File: src/rtl/mod_counter_pkg.sv
// Shared definitions for the mod_counter slice: direction encodings,
// counter width helper and the BCD digit type.
package counter_pkg;

    localparam logic DIR_UP = 1'b1;
    localparam logic DIR_DN = 1'b0;

    typedef logic [3:0] bcd_digit_t;

    // Bits needed to hold 0..modulus-1, never less than one.
    function automatic int unsigned cnt_width(input int unsigned modulus);
        int unsigned w;
        w = $clog2(modulus);
        return (w < 1) ? 1 : w;
    endfunction

endpackage

File: src/rtl/mod_counter_if.sv
// Control/status bundle of one mod_counter stage.
// master drives the controls and observes the count; slave is the counter.
interface mod_counter_if #(
    parameter int unsigned WIDTH = 6
);
    logic             en;
    logic             up_dn;
    logic             clr;
    logic             load;
    logic [WIDTH-1:0] load_val;
    logic [WIDTH-1:0] count;
    logic             tc;
    logic             load_err;

    modport master (
        output en, up_dn, clr, load, load_val,
        input  count, tc, load_err
    );

    modport slave (
        input  en, up_dn, clr, load, load_val,
        output count, tc, load_err
    );
endinterface

File: src/rtl/mod_counter_bin2bcd_2dig.sv
// Combinational binary (0..99) to two-digit BCD converter.
module bin2bcd_2dig
    import counter_pkg::*;
(
    input  logic [6:0] bin,
    output bcd_digit_t tens,
    output bcd_digit_t ones
);

    assign tens = 4'(bin / 7'd10);
    assign ones = 4'(bin % 7'd10);

endmodule

File: src/rtl/mod_counter.sv
// Parametrised modulo-N up/down counter with synchronous clear, parallel
// load, sticky load-range error and a combinational terminal-count strobe
// for cascading (stage k.en <= stage k-1.tc).
// Optional macro MOD_COUNTER_BCD_OUT_EN adds registered BCD outputs
// bcd_tens/bcd_ones, one clock behind count (MODULUS <= 100 only).
module mod_counter
    import counter_pkg::*;
#(
    parameter int unsigned MODULUS = 60,
    parameter int unsigned WIDTH   = cnt_width(MODULUS)
) (
    input  logic              clk,
    input  logic              rst_n,
    mod_counter_if.slave      bus
`ifdef MOD_COUNTER_BCD_OUT_EN
    ,
    output bcd_digit_t        bcd_tens,
    output bcd_digit_t        bcd_ones
`endif
);

    localparam logic [WIDTH-1:0] MAX_C   = WIDTH'(MODULUS - 1);
    localparam logic [WIDTH:0]   MOD_EXT = (WIDTH + 1)'(MODULUS);

    if (MODULUS < 2 || MODULUS > 65536) begin : g_bad_modulus
        $error("mod_counter: MODULUS %0d outside 2..65536", MODULUS);
    end
    if ((64'd1 << WIDTH) < 64'(MODULUS)) begin : g_bad_width
        $error("mod_counter: WIDTH %0d too small for MODULUS %0d", WIDTH, MODULUS);
    end

    logic load_ok;
    assign load_ok = ({1'b0, bus.load_val} < MOD_EXT);

    // Terminal count: asserted in the cycle the next enabled edge wraps.
    assign bus.tc = bus.en & ((bus.up_dn == DIR_UP) ? (bus.count == MAX_C)
                                                    : (bus.count == '0));

    // Count register and sticky load error; priority clr > load > en.
    always_ff @(posedge clk or negedge rst_n) begin
        if (!rst_n) begin
            bus.count    <= '0;
            bus.load_err <= 1'b0;
        end else if (bus.clr) begin
            bus.count    <= '0;
            bus.load_err <= 1'b0;
        end else if (bus.load) begin
            if (load_ok) begin
                bus.count <= bus.load_val;
            end else begin
                bus.count    <= '0;
                bus.load_err <= 1'b1;
            end
        end else if (bus.en) begin
            if (bus.up_dn == DIR_UP)
                bus.count <= (bus.count == MAX_C) ? '0 : bus.count + WIDTH'(1);
            else
                bus.count <= (bus.count == '0) ? MAX_C : bus.count - WIDTH'(1);
        end
    end

`ifdef MOD_COUNTER_BCD_OUT_EN
    if (MODULUS > 100) begin : g_bad_bcd
        $error("mod_counter: BCD output needs MODULUS <= 100, got %0d", MODULUS);
    end

    bcd_digit_t tens_c;
    bcd_digit_t ones_c;

    bin2bcd_2dig u_bin2bcd (
        .bin  (7'(bus.count)),
        .tens (tens_c),
        .ones (ones_c)
    );

    // BCD output register, one clock behind count.
    always_ff @(posedge clk or negedge rst_n) begin
        if (!rst_n) begin
            bcd_tens <= '0;
            bcd_ones <= '0;
        end else begin
            bcd_tens <= tens_c;
            bcd_ones <= ones_c;
        end
    end
`endif

endmodule

File: src/flat_wrapper.sv
// flat-port wrapper written by rule: the top's interface ports become plain ports
module mod_counter_flat import counter_pkg::*;
#(
    parameter int unsigned MODULUS = 60,
    parameter int unsigned WIDTH   = cnt_width(MODULUS)
)
  (clk, rst_n, bus_en, bus_up_dn, bus_clr, bus_load, bus_load_val, bus_count, bus_tc, bus_load_err);
  mod_counter_if #(.WIDTH(WIDTH)) bus_i ();
  input  logic clk;
  input  logic rst_n;
  input wire logic [$bits(bus_i.en)-1:0] bus_en;
  input wire logic [$bits(bus_i.up_dn)-1:0] bus_up_dn;
  input wire logic [$bits(bus_i.clr)-1:0] bus_clr;
  input wire logic [$bits(bus_i.load)-1:0] bus_load;
  input wire logic [$bits(bus_i.load_val)-1:0] bus_load_val;
  output wire logic [$bits(bus_i.count)-1:0] bus_count;
  output wire logic [$bits(bus_i.tc)-1:0] bus_tc;
  output wire logic [$bits(bus_i.load_err)-1:0] bus_load_err;
  assign bus_i.en = bus_en;
  assign bus_i.up_dn = bus_up_dn;
  assign bus_i.clr = bus_clr;
  assign bus_i.load = bus_load;
  assign bus_i.load_val = bus_load_val;
  assign bus_count = bus_i.count;
  assign bus_tc = bus_i.tc;
  assign bus_load_err = bus_i.load_err;
  mod_counter #(.MODULUS(MODULUS), .WIDTH(WIDTH)) u_core (.clk(clk), .rst_n(rst_n), .bus(bus_i));
endmodule
File: config.mk
export PLATFORM = ihp-sg13g2
export DESIGN_NAME = mod_counter_flat
export DESIGN_NICKNAME = d
export VERILOG_FILES = /design/src/rtl/mod_counter_pkg.sv /design/src/rtl/mod_counter_if.sv /design/src/rtl/mod_counter_bin2bcd_2dig.sv /design/src/rtl/mod_counter.sv /design/src/flat_wrapper.sv
export SDC_FILE = /design/constraint.sdc
export NUM_CORES = 1
export LEC_CHECK = 0
export ABC_AREA = 1
export BUFFER_PORTS_ARGS = -buffer_cell sg13g2_buf_2
export CAP_MARGIN = 30
export CORE_AREA = 18 18 81 84
export CTS_CLUSTER_DIAMETER = 40
export CTS_CLUSTER_SIZE = 5
export DETAILED_ROUTE_END_ITERATION = 6
export DIE_AREA = 0 0 99 102
export PLACE_DENSITY = 0.47
export SLEW_MARGIN = 10
export SYNTH_ARGS = -nofsm -noshare
export SYNTH_HDL_FRONTEND = slang
export SYNTH_SLANG_ARGS = --single-unit
File: constraint.sdc
create_clock -name clk -period 2.8 [get_ports clk]
set_clock_uncertainty 0.05 [all_clocks]
set_input_delay 0.14 -clock clk [delete_from_list [all_inputs] [get_ports clk]]
set_output_delay 0.14 -clock clk [all_outputs]
set_load 0.02 [all_outputs]
Word level (Yosys, flattened, before mapping) --
Cells that the tools add are included.
Cells by class: add/subtract/negate cells 2, multipliers 0, divide/modulo/power cells 0, order comparisons 1, equality and inequality tests 2, shifts and indexed selects 0, mux-type cells 11, bitwise gates (word level) 1, reductions and logical operators 4
Operator list (number):
- $mux 6 | 7
- $add 6x1->6 const B | 1
- $eq 6x6->1 const B | 1
- $logic_not 6->1 | 1
- $lt 6x6->1 const B | 1
- $sub 6x1->6 const B | 1
- $mux 1 | 4
- $reduce_bool 3->1 | 1
- $ne 2x2->1 const B | 1
- $reduce_and 2->1 | 1
- $reduce_bool 2->1 | 1
- $and 1x1->1 | 1
Word-level totals: bits in registers 7, bits in latches 0, bits in writable memories 0, bits in read-only memories 0, bits of input ports 12, word-level logic and storage cells 23, memories 0

Longest topological paths before layout --
Gate-level depths: netlist (run 1).
depth in word-level cells 6, mapped depth 8, depth with buffers taken out 8

Least setup slack after synthesis (run 1) --
No wires, ideal clock.
path type reg2out, start register u_core.bus.count[1] (netlist name), end output bus_tc, data arrival time 805 ps, data required time 2610 ps, slack 1805 ps, cell stages (with the launch flop) 6, cells stage by stage dfrbpq_1 > nand2_2 > nor2_1 > a21oi_1 > nand2b_1 > a21oi_1
Between the ends: word-level cells in the longest chain between the ends 3, elaborated cells on any way between the ends 4, those cells by class 1 x eq/ne; 1 x mux; 1 x bitwise; 1 x reduce/logical
RTL lines:
- $eq 6x6->1 / $logic_not 6->1 (equally long branches) | RTL line mod_counter.sv:36, mod_counter.sv:37
- $mux 1 * | RTL line mod_counter.sv:36 | assign bus.tc = bus.en & ((bus.up_dn == DIR_UP) ? (bus.count == MAX_C)
- $and 1x1->1 * | RTL line mod_counter.sv:36
- to (decl) | RTL line flat_wrapper.sv:17 | output wire logic [$bits(bus_i.tc)-1:0] bus_tc;
Mark *: on every way between the ends. The rest lies on a longest branch, timed or not.

Worst setup path after layout (run 1) --
start register u_core.bus.count[0] (netlist name), end output bus_tc
Between the ends: word-level cells in the longest chain between the ends 3, elaborated cells on any way between the ends 4, those cells by class 1 x eq/ne; 1 x mux; 1 x bitwise; 1 x reduce/logical
RTL lines (RTL line):
- $eq 6x6->1 / $logic_not 6->1 (equally long branches) | mod_counter.sv:36, mod_counter.sv:37
- $mux 1 * | mod_counter.sv:36
- $and 1x1->1 * | mod_counter.sv:36
Marked as above.

==> results.ini, run 1 <==
[run_status]
status=completed

[route]
via_count=623
remaining_drc_errors=0
drt_iter0_drc=59
dr.pass1.iters=4
drt-vias-per-instance=5.77
wl_per_cell_um=22.4
final_antenna_net_count=0
wl_um=2420

[cells_and_area]
fin_cells=108
area_delta_synth_final_pct=20.5
diodes=0
final_layout_size_suffix_gt1_share_pct=34.3
nets=121

[flow_run]
maxCapViolCount=0

[place]
post-dp-hpwl_um=1920
dp_cells=104
gp_congestion=0.527
io_buffers=19

[clock_tree]
cts_setup_buffers=0
clockBufferDepth=2
cts_max_level=1
numCtsBuffers=3
postCtsResizedCells=0
clock_sinks=7
clk_latency_ns=0.15
holdBufCountCts=0
cts_tree=built
root_buffer=buf_2
clk_transition_reported_paths_ns=0.05

[pwr]
seqPwrFrac_pct=57.7
p_per_area_nw_per_um2=216
p_switching_uw=74.8
p_int_uw=196
netSwitchingFraction_pct=27.7
irDropWorstVdd_v=0.00478
clockPowerShare_pct=16.9
combPwrFrac_pct=25.4
leakagePower_nw=172

[grt]
grt_pass1_wl_um=4020
grt_max_degree=9
first_global_vias=664
grt_use_total_pct=3.74
grt_overflow=0
antenna_found_initial=0

[floorplan]
die_area_um2=10100
start_util_pct=25.9
tapCellCount=0
boundaryPins=20
rows=17
die_w_um=99
core_area_um2=4010
die_h_um=102

[timing]
min_period_ns=1.23
rsz0062_at_grt=false
finalSetupTns_ns=0
drv_fanout=0
worst_pin_slew_ns=0.195
max_freq_ghz=0.814
relSlewSlack_pct=92.2
setup-violations-final=0
finalHoldViolCount=0
drv_slew=0
fin_crit_sh_pct=43.9

[synthesis]
syn_nets=96
synth_mux_area_share_pct=0
postSynthCellCount=84
synth_warnings=1
syn_avg_cell_area_um2=12.4
synth_top_area_share_pct=33.0
synth-xor-area-share_pct=2.80
ys_seq_area_share_pct=33.0
synth.distinct_cells=20
synth_seq_cells=7
synth_simple_gate_area_share_pct=38.8
synth.area.top_cells=dfrbpq_1 (33%), a21oi_1 (12%), nand2_1 (8.4%), nor2_1 (6.3%), nand3_1 (6.1%)
yosys.area.top_type=dfrbpq_1
syn-cell-area_um2=1040
synth_compound_area_share_pct=19.6
synth_comb_area_leader=simple AND/OR/NAND/NOR gates

[worst_hold_path]
worstHoldStart=bus_clr
hp-class=in2reg

[worst_setup_path]
crit_start=u_core.bus.count[0]$_DFFE_PN0P_
start_kind=flip-flop
critPathArrivalTime_ns=1.04
cp_max_fo=5
crit_type=reg2out
endpoint_kind=output port
worstPathRequired_ns=2.61
reg2reg_from=u_core.bus.count[0]$_DFFE_PN0P_

==> path summary, 6_finish.rpt <==
check,endpoint,slack [ns],depth (start not counted)
min reg2reg,u_core.bus.load_err$_DFFE_PN0P_,0.24,2
max reg2reg,u_core.bus.count[4]$_DFFE_PN0P_,1.73,7
max in group asynchronous,u_core.bus.count[5]$_DFFE_PN0P_,2.49,1
min in group asynchronous,u_core.bus.count[3]$_DFFE_PN0P_,0.18,1
min,u_core.bus.load_err$_DFFE_PN0P_,0.09,2
max,bus_tc,1.57,6
==> registers in the layout, summed over array words and instances, names as in the netlist <==
signal	count
u_core.bus.count	6
u_core.bus.load_err	1
==> metal layers <==
layer | vias up | wire length, um | share of wire (%) | global-route usage [%]
Metal1 | 338 | - | - | -
Metal3 | 6 | 1110 | 46 | 6.13
Metal2 | 279 | 1270 | 52 | 9.12
Metal5 | - | 0 | 0 | 0
Metal4 | 0 | 38 | 1.6 | 0
==> kinds of logic after synthesis <==
kind of cell | count (synthesis)
and+or+nand+nor | 44
AOI/OAI and AO/OA | 21
buffers and inverters | 10
DFF | 7
xor gates and xnor gates | 2
==> cell type report <==
cell class              instances  area (um^2)
fillers                       298         2760
repair buffers                 20          180
multi-input cells              67          635
inverters                      10         59.9
clock buffers                   3         27.2
flip-flops and latches          7          343
clock inverters                 1         5.44
==> worst max-delay path, cell delays in order (launching register included) <==
cell,delay [ns]
dfrbpq_1,0.22
nor2_2,0.14
nand2_2,0.07
nor2_2,0.11
nand3_1,0.13
a21oi_1,0.10
buf_2,0.11
==> power by group through the flow <==
stage / registers, mW / clock network (mW) / logic, mW
2_1_floorplan: 0.161 / 0 / 0.0387
3_3_place_gp: 0.158 / 0 / 0.0694
3_5_place_dp: 0.158 / 0 / 0.0691
4_1_cts: 0.156 / 0.0480 / 0.0696
5_1_grt: 0.157 / 0.0520 / 0.0782
6_report: 0.156 / 0.0457 / 0.0688
==> stage by stage <==
| step | instance area, um^2 | setup WS, ns | power, mW | util (%) | hold slack, ns |
|---|---|---|---|---|---|
| after floorplan | 1040 | 1.80 | 0.200 | - | 0.146 |
| after global placement | 1220 | 1.74 | 0.227 | 30.4 | 0.231 |
| after detailed placement | 1220 | 1.74 | 0.227 | 30.4 | 0.232 |
| after CTS | 1250 | 1.55 | 0.274 | 31.2 | 0.0828 |
| after global routing | 1250 | 1.40 | 0.287 | 31.2 | 0.0850 |
| final | 1250 | 1.57 | 0.271 | 31.2 | 0.0869 |
==> layout by cell type (no fill, tap or decap) <==
master,instances
a21o_1,1
a21oi_1,14
a21oi_2,1
a22oi_1,2
and4_1,1
buf_1,1
buf_2,22
dfrbpq_1,7
inv_1,8
inv_2,3
nand2_1,12
nand2_2,4
nand2b_1,1
nand3_1,7
nand3b_1,1
nand4_1,1
nor2_1,9
nor2_2,5
nor2b_1,1
nor3_2,2
o21ai_1,3
xnor2_1,2
==> Yosys cell counts <==
cell	number
nor2_1	9
nand4_1	1
dfrbpq_1	7
nand2_2	4
inv_1	7
nand3_1	7
nor2_2	5
nand2_1	12
a21oi_2	1
a21oi_1	14
and4_1	1
nand2b_1	1
xnor2_1	2
inv_2	3
a22oi_1	2
o21ai_1	3
nor3_2	2
nand3b_1	1
a21o_1	1
nor2b_1	1
No activity file was read; power rests on OpenSTA's default activity.
==> run 2: changes to the inputs <==
--- a/config.mk
+++ b/config.mk
@@ -5,7 +5,7 @@
 export SDC_FILE = /design/constraint.sdc
 export NUM_CORES = 1
 export LEC_CHECK = 0
-export ABC_AREA = 1
+export ABC_AREA = 0
 export BUFFER_PORTS_ARGS = -buffer_cell sg13g2_buf_2
 export CAP_MARGIN = 30
 export CORE_AREA = 18 18 81 84
@@ -13,7 +13,7 @@
 export CTS_CLUSTER_SIZE = 5
 export DETAILED_ROUTE_END_ITERATION = 6
 export DIE_AREA = 0 0 99 102
-export PLACE_DENSITY = 0.47
+export PLACE_DENSITY = 0.49
 export SLEW_MARGIN = 10
 export SYNTH_ARGS = -nofsm -noshare
 export SYNTH_HDL_FRONTEND = slang
==> constraint.sdc (replaced) <==
create_clock -name clk -period 1.3 [get_ports clk]
set_clock_uncertainty 0.05 [all_clocks]
set_input_delay 0.065 -clock clk [delete_from_list [all_inputs] [get_ports clk]]
set_output_delay 0.065 -clock clk [all_outputs]
set_load 0.02 [all_outputs]
==> results.ini, run 2 <==
[cells_and_area]
final_common_cell=buf_2
final_cell_mix=buf_2 (24), nand2_1 (8), inv_1 (7), a22oi_1 (7)
final_area_um2=1300
area_delta_synth_final_pct=15.9
largest_registers=u_core.bus.count x6, u_core.bus.load_err x1
largest_register=u_core.bus.count
fin_cells=105
diodes=0
final_layout_size_suffix_gt1_share_pct=26.7
largest_reg_flops=6
fill_cells=280
nets=118

[clock_tree]
root_buffer=buf_2
clock_sinks=7
cts_tree=built
clk_latency_ns=0.15
clk_transition_reported_paths_ns=0.05
numCtsBuffers=3
clockBufferDepth=2
cts_setup_buffers=0
cts_max_level=1

[synthesis]
synth_warnings=1
synth-main-ff-cell=dfrbpq_1
ys_top_cells_by_count=nand2_1 (8), a22oi_1 (7), dfrbpq_1 (7)
postSynthCellCount=80
synth_top_area_share_pct=30.6
yosysMostFrequentCell=nand2_1
yosys.area.top_type=dfrbpq_1
syn_nets=92
syn_avg_cell_area_um2=14.0
synth.distinct_cells=27
ys_seq_area_share_pct=30.6
syn-cell-area_um2=1120
synth_seq_cells=7
synth.area.top_cells=dfrbpq_1 (31%), a22oi_1 (6.8%), buf_8 (6.3%), nand2_1 (5.2%), o21ai_1 (4.9%)

[place]
dp_cells=100
io_buffers=19
placedInstanceArea_um2=1240
gp_congestion=0.498
post-dp-hpwl_um=2150

[grt]
grt_overflow=0
grt_use_total_pct=3.87
first_global_vias=689
gr-usage-metal3_pct=6.09
grt_pass1_wl_um=4330
metal4_usage_pct=0
grt_max_degree=9
busiest_layer=Metal2
use_metal2_pct=9.73
antenna_found_initial=0

[timing]
max_freq_ghz=0.846
rsz0062_at_grt=false
relSlewSlack_pct=87.1
finalHoldViolCount=0
fin_crit_sh_pct=90.9
drv_fanout=0
min_period_ns=1.18
drv_slew=0
worst_pin_slew_ns=0.324
setup-violations-final=0
finalSetupTns_ns=0

[pwr]
irDropWorstVdd_v=0.00340
p_per_area_nw_per_um2=435
leakagePower_nw=173

[floorplan]
die_h_um=102
die_area_um2=10100
start_util_pct=27.9
boundaryPins=20
tapCellCount=0
die_w_um=99
rows=17
core_area_um2=4010

[route]
dr.pass1.iters=4
drt-vias-per-instance=6.63
wl_per_cell_um=25.7
via_count=696
wl_um=2700
final_antenna_net_count=0
wl_metal3_um=1190
wl_metal4_um=64
wl_metal2_um=1440
remaining_drc_errors=0
drt_iter0_drc=53

[worst_setup_path]
critPathArrivalTime_ns=1.15
crit_type=in2reg
start_kind=input port
cp_max_fo=7
worstPathRequired_ns=1.27
endpoint_kind=flip-flop

[flow_run]
maxCapViolCount=0

[worst_hold_path]
hp-class=in2reg

[run_status]
status=completed

==> run 2: layout make-up <==
cell class	count	area, um^2	area share, %
clock buffer	3	27.2	2.10
clock inverter	1	5.44	0.420
inverter	6	32.7	2.52
multi-input combinational	63	659	50.8
sequential	7	345	26.6
timing repair buffer	25	229	17.6
==> run 2: kinds of logic (layout without fill, tap and decap cells) <==
kind of cell              after synthesis  in the layout  synth area share, %
muxes                                   1              1                 1.62
AOI/OAI and AO/OA                      20             20                 19.1
DFF                                     7              7                 30.6
and+or+nand+nor                        40             40                 35.5
buffers and inverters                  10             35                 10.5
xor gates and xnor gates                2              2                 2.59
==> run 2: worst max-delay path, stage by stage <==
cell and delay [ns]:
dlygate4sd3_1 0.36, buf_2 0.10, nor2_1 0.26, nand2_1 0.15, or2_1 0.13, o21ai_1 0.09
==> run 2: layer usage <==
layer | vias to the layer above | share of wire, %
Metal2 | 332 | 54
Metal5 | - | 0
Metal3 | 18 | 44
Metal1 | 346 | -
Metal4 | 0 | 2.4
==> run 2: timing repair <==
action / CTS / global route
resized for setup: 0 / 2
hold buffers: 1 / 0
hold endpoints to repair: 1 / 0
setup endpoints to repair: 0 / 1
==> run 2: final timing paths <==
check,from,end,slack [ns],cells after the start
setup / recovery,bus_clr,u_core.bus.count[5]$_DFFE_PN0P_,0.12,6
hold / removal,bus_load_val[1],u_core.bus.count[1]$_DFFE_PN0P_,0.05,3
setup reg to reg,u_core.bus.count[1]$_DFFE_PN0P_,u_core.bus.count[5]$_DFFE_PN0P_,0.20,5
hold reg to reg,u_core.bus.load_err$_DFFE_PN0P_,u_core.bus.load_err$_DFFE_PN0P_,0.24,2
max in group asynchronous,rst_n,u_core.bus.count[2]$_DFFE_PN0P_,1.06,1
min in group asynchronous,rst_n,u_core.bus.count[1]$_DFFE_PN0P_,0.11,1
==> run 2: report_power, final <==
group	total, mW	switching (mW)	internal (mW)
Combinational	0.133	0.0759	0.0576
Clock	0.0993	0.0513	0.0479
Sequential	0.332	0.0197	0.312
==> run 2: per-stage QoR <==
stage / hold WS [ns] / power (mW) / worst slack (ns) / util, %
finish: 0.0477 / 0.565 / 0.119 / 32.4
CTS: 0.0387 / 0.568 / 0.0833 / 32.3
floorplan: 0.0709 / 0.424 / 0.329 / -
global route: 0.0563 / 0.596 / 0.00784 / 32.4
global placement: 0.162 / 0.465 / 0.258 / 31.0
detailed placement: 0.166 / 0.465 / 0.193 / 31.0
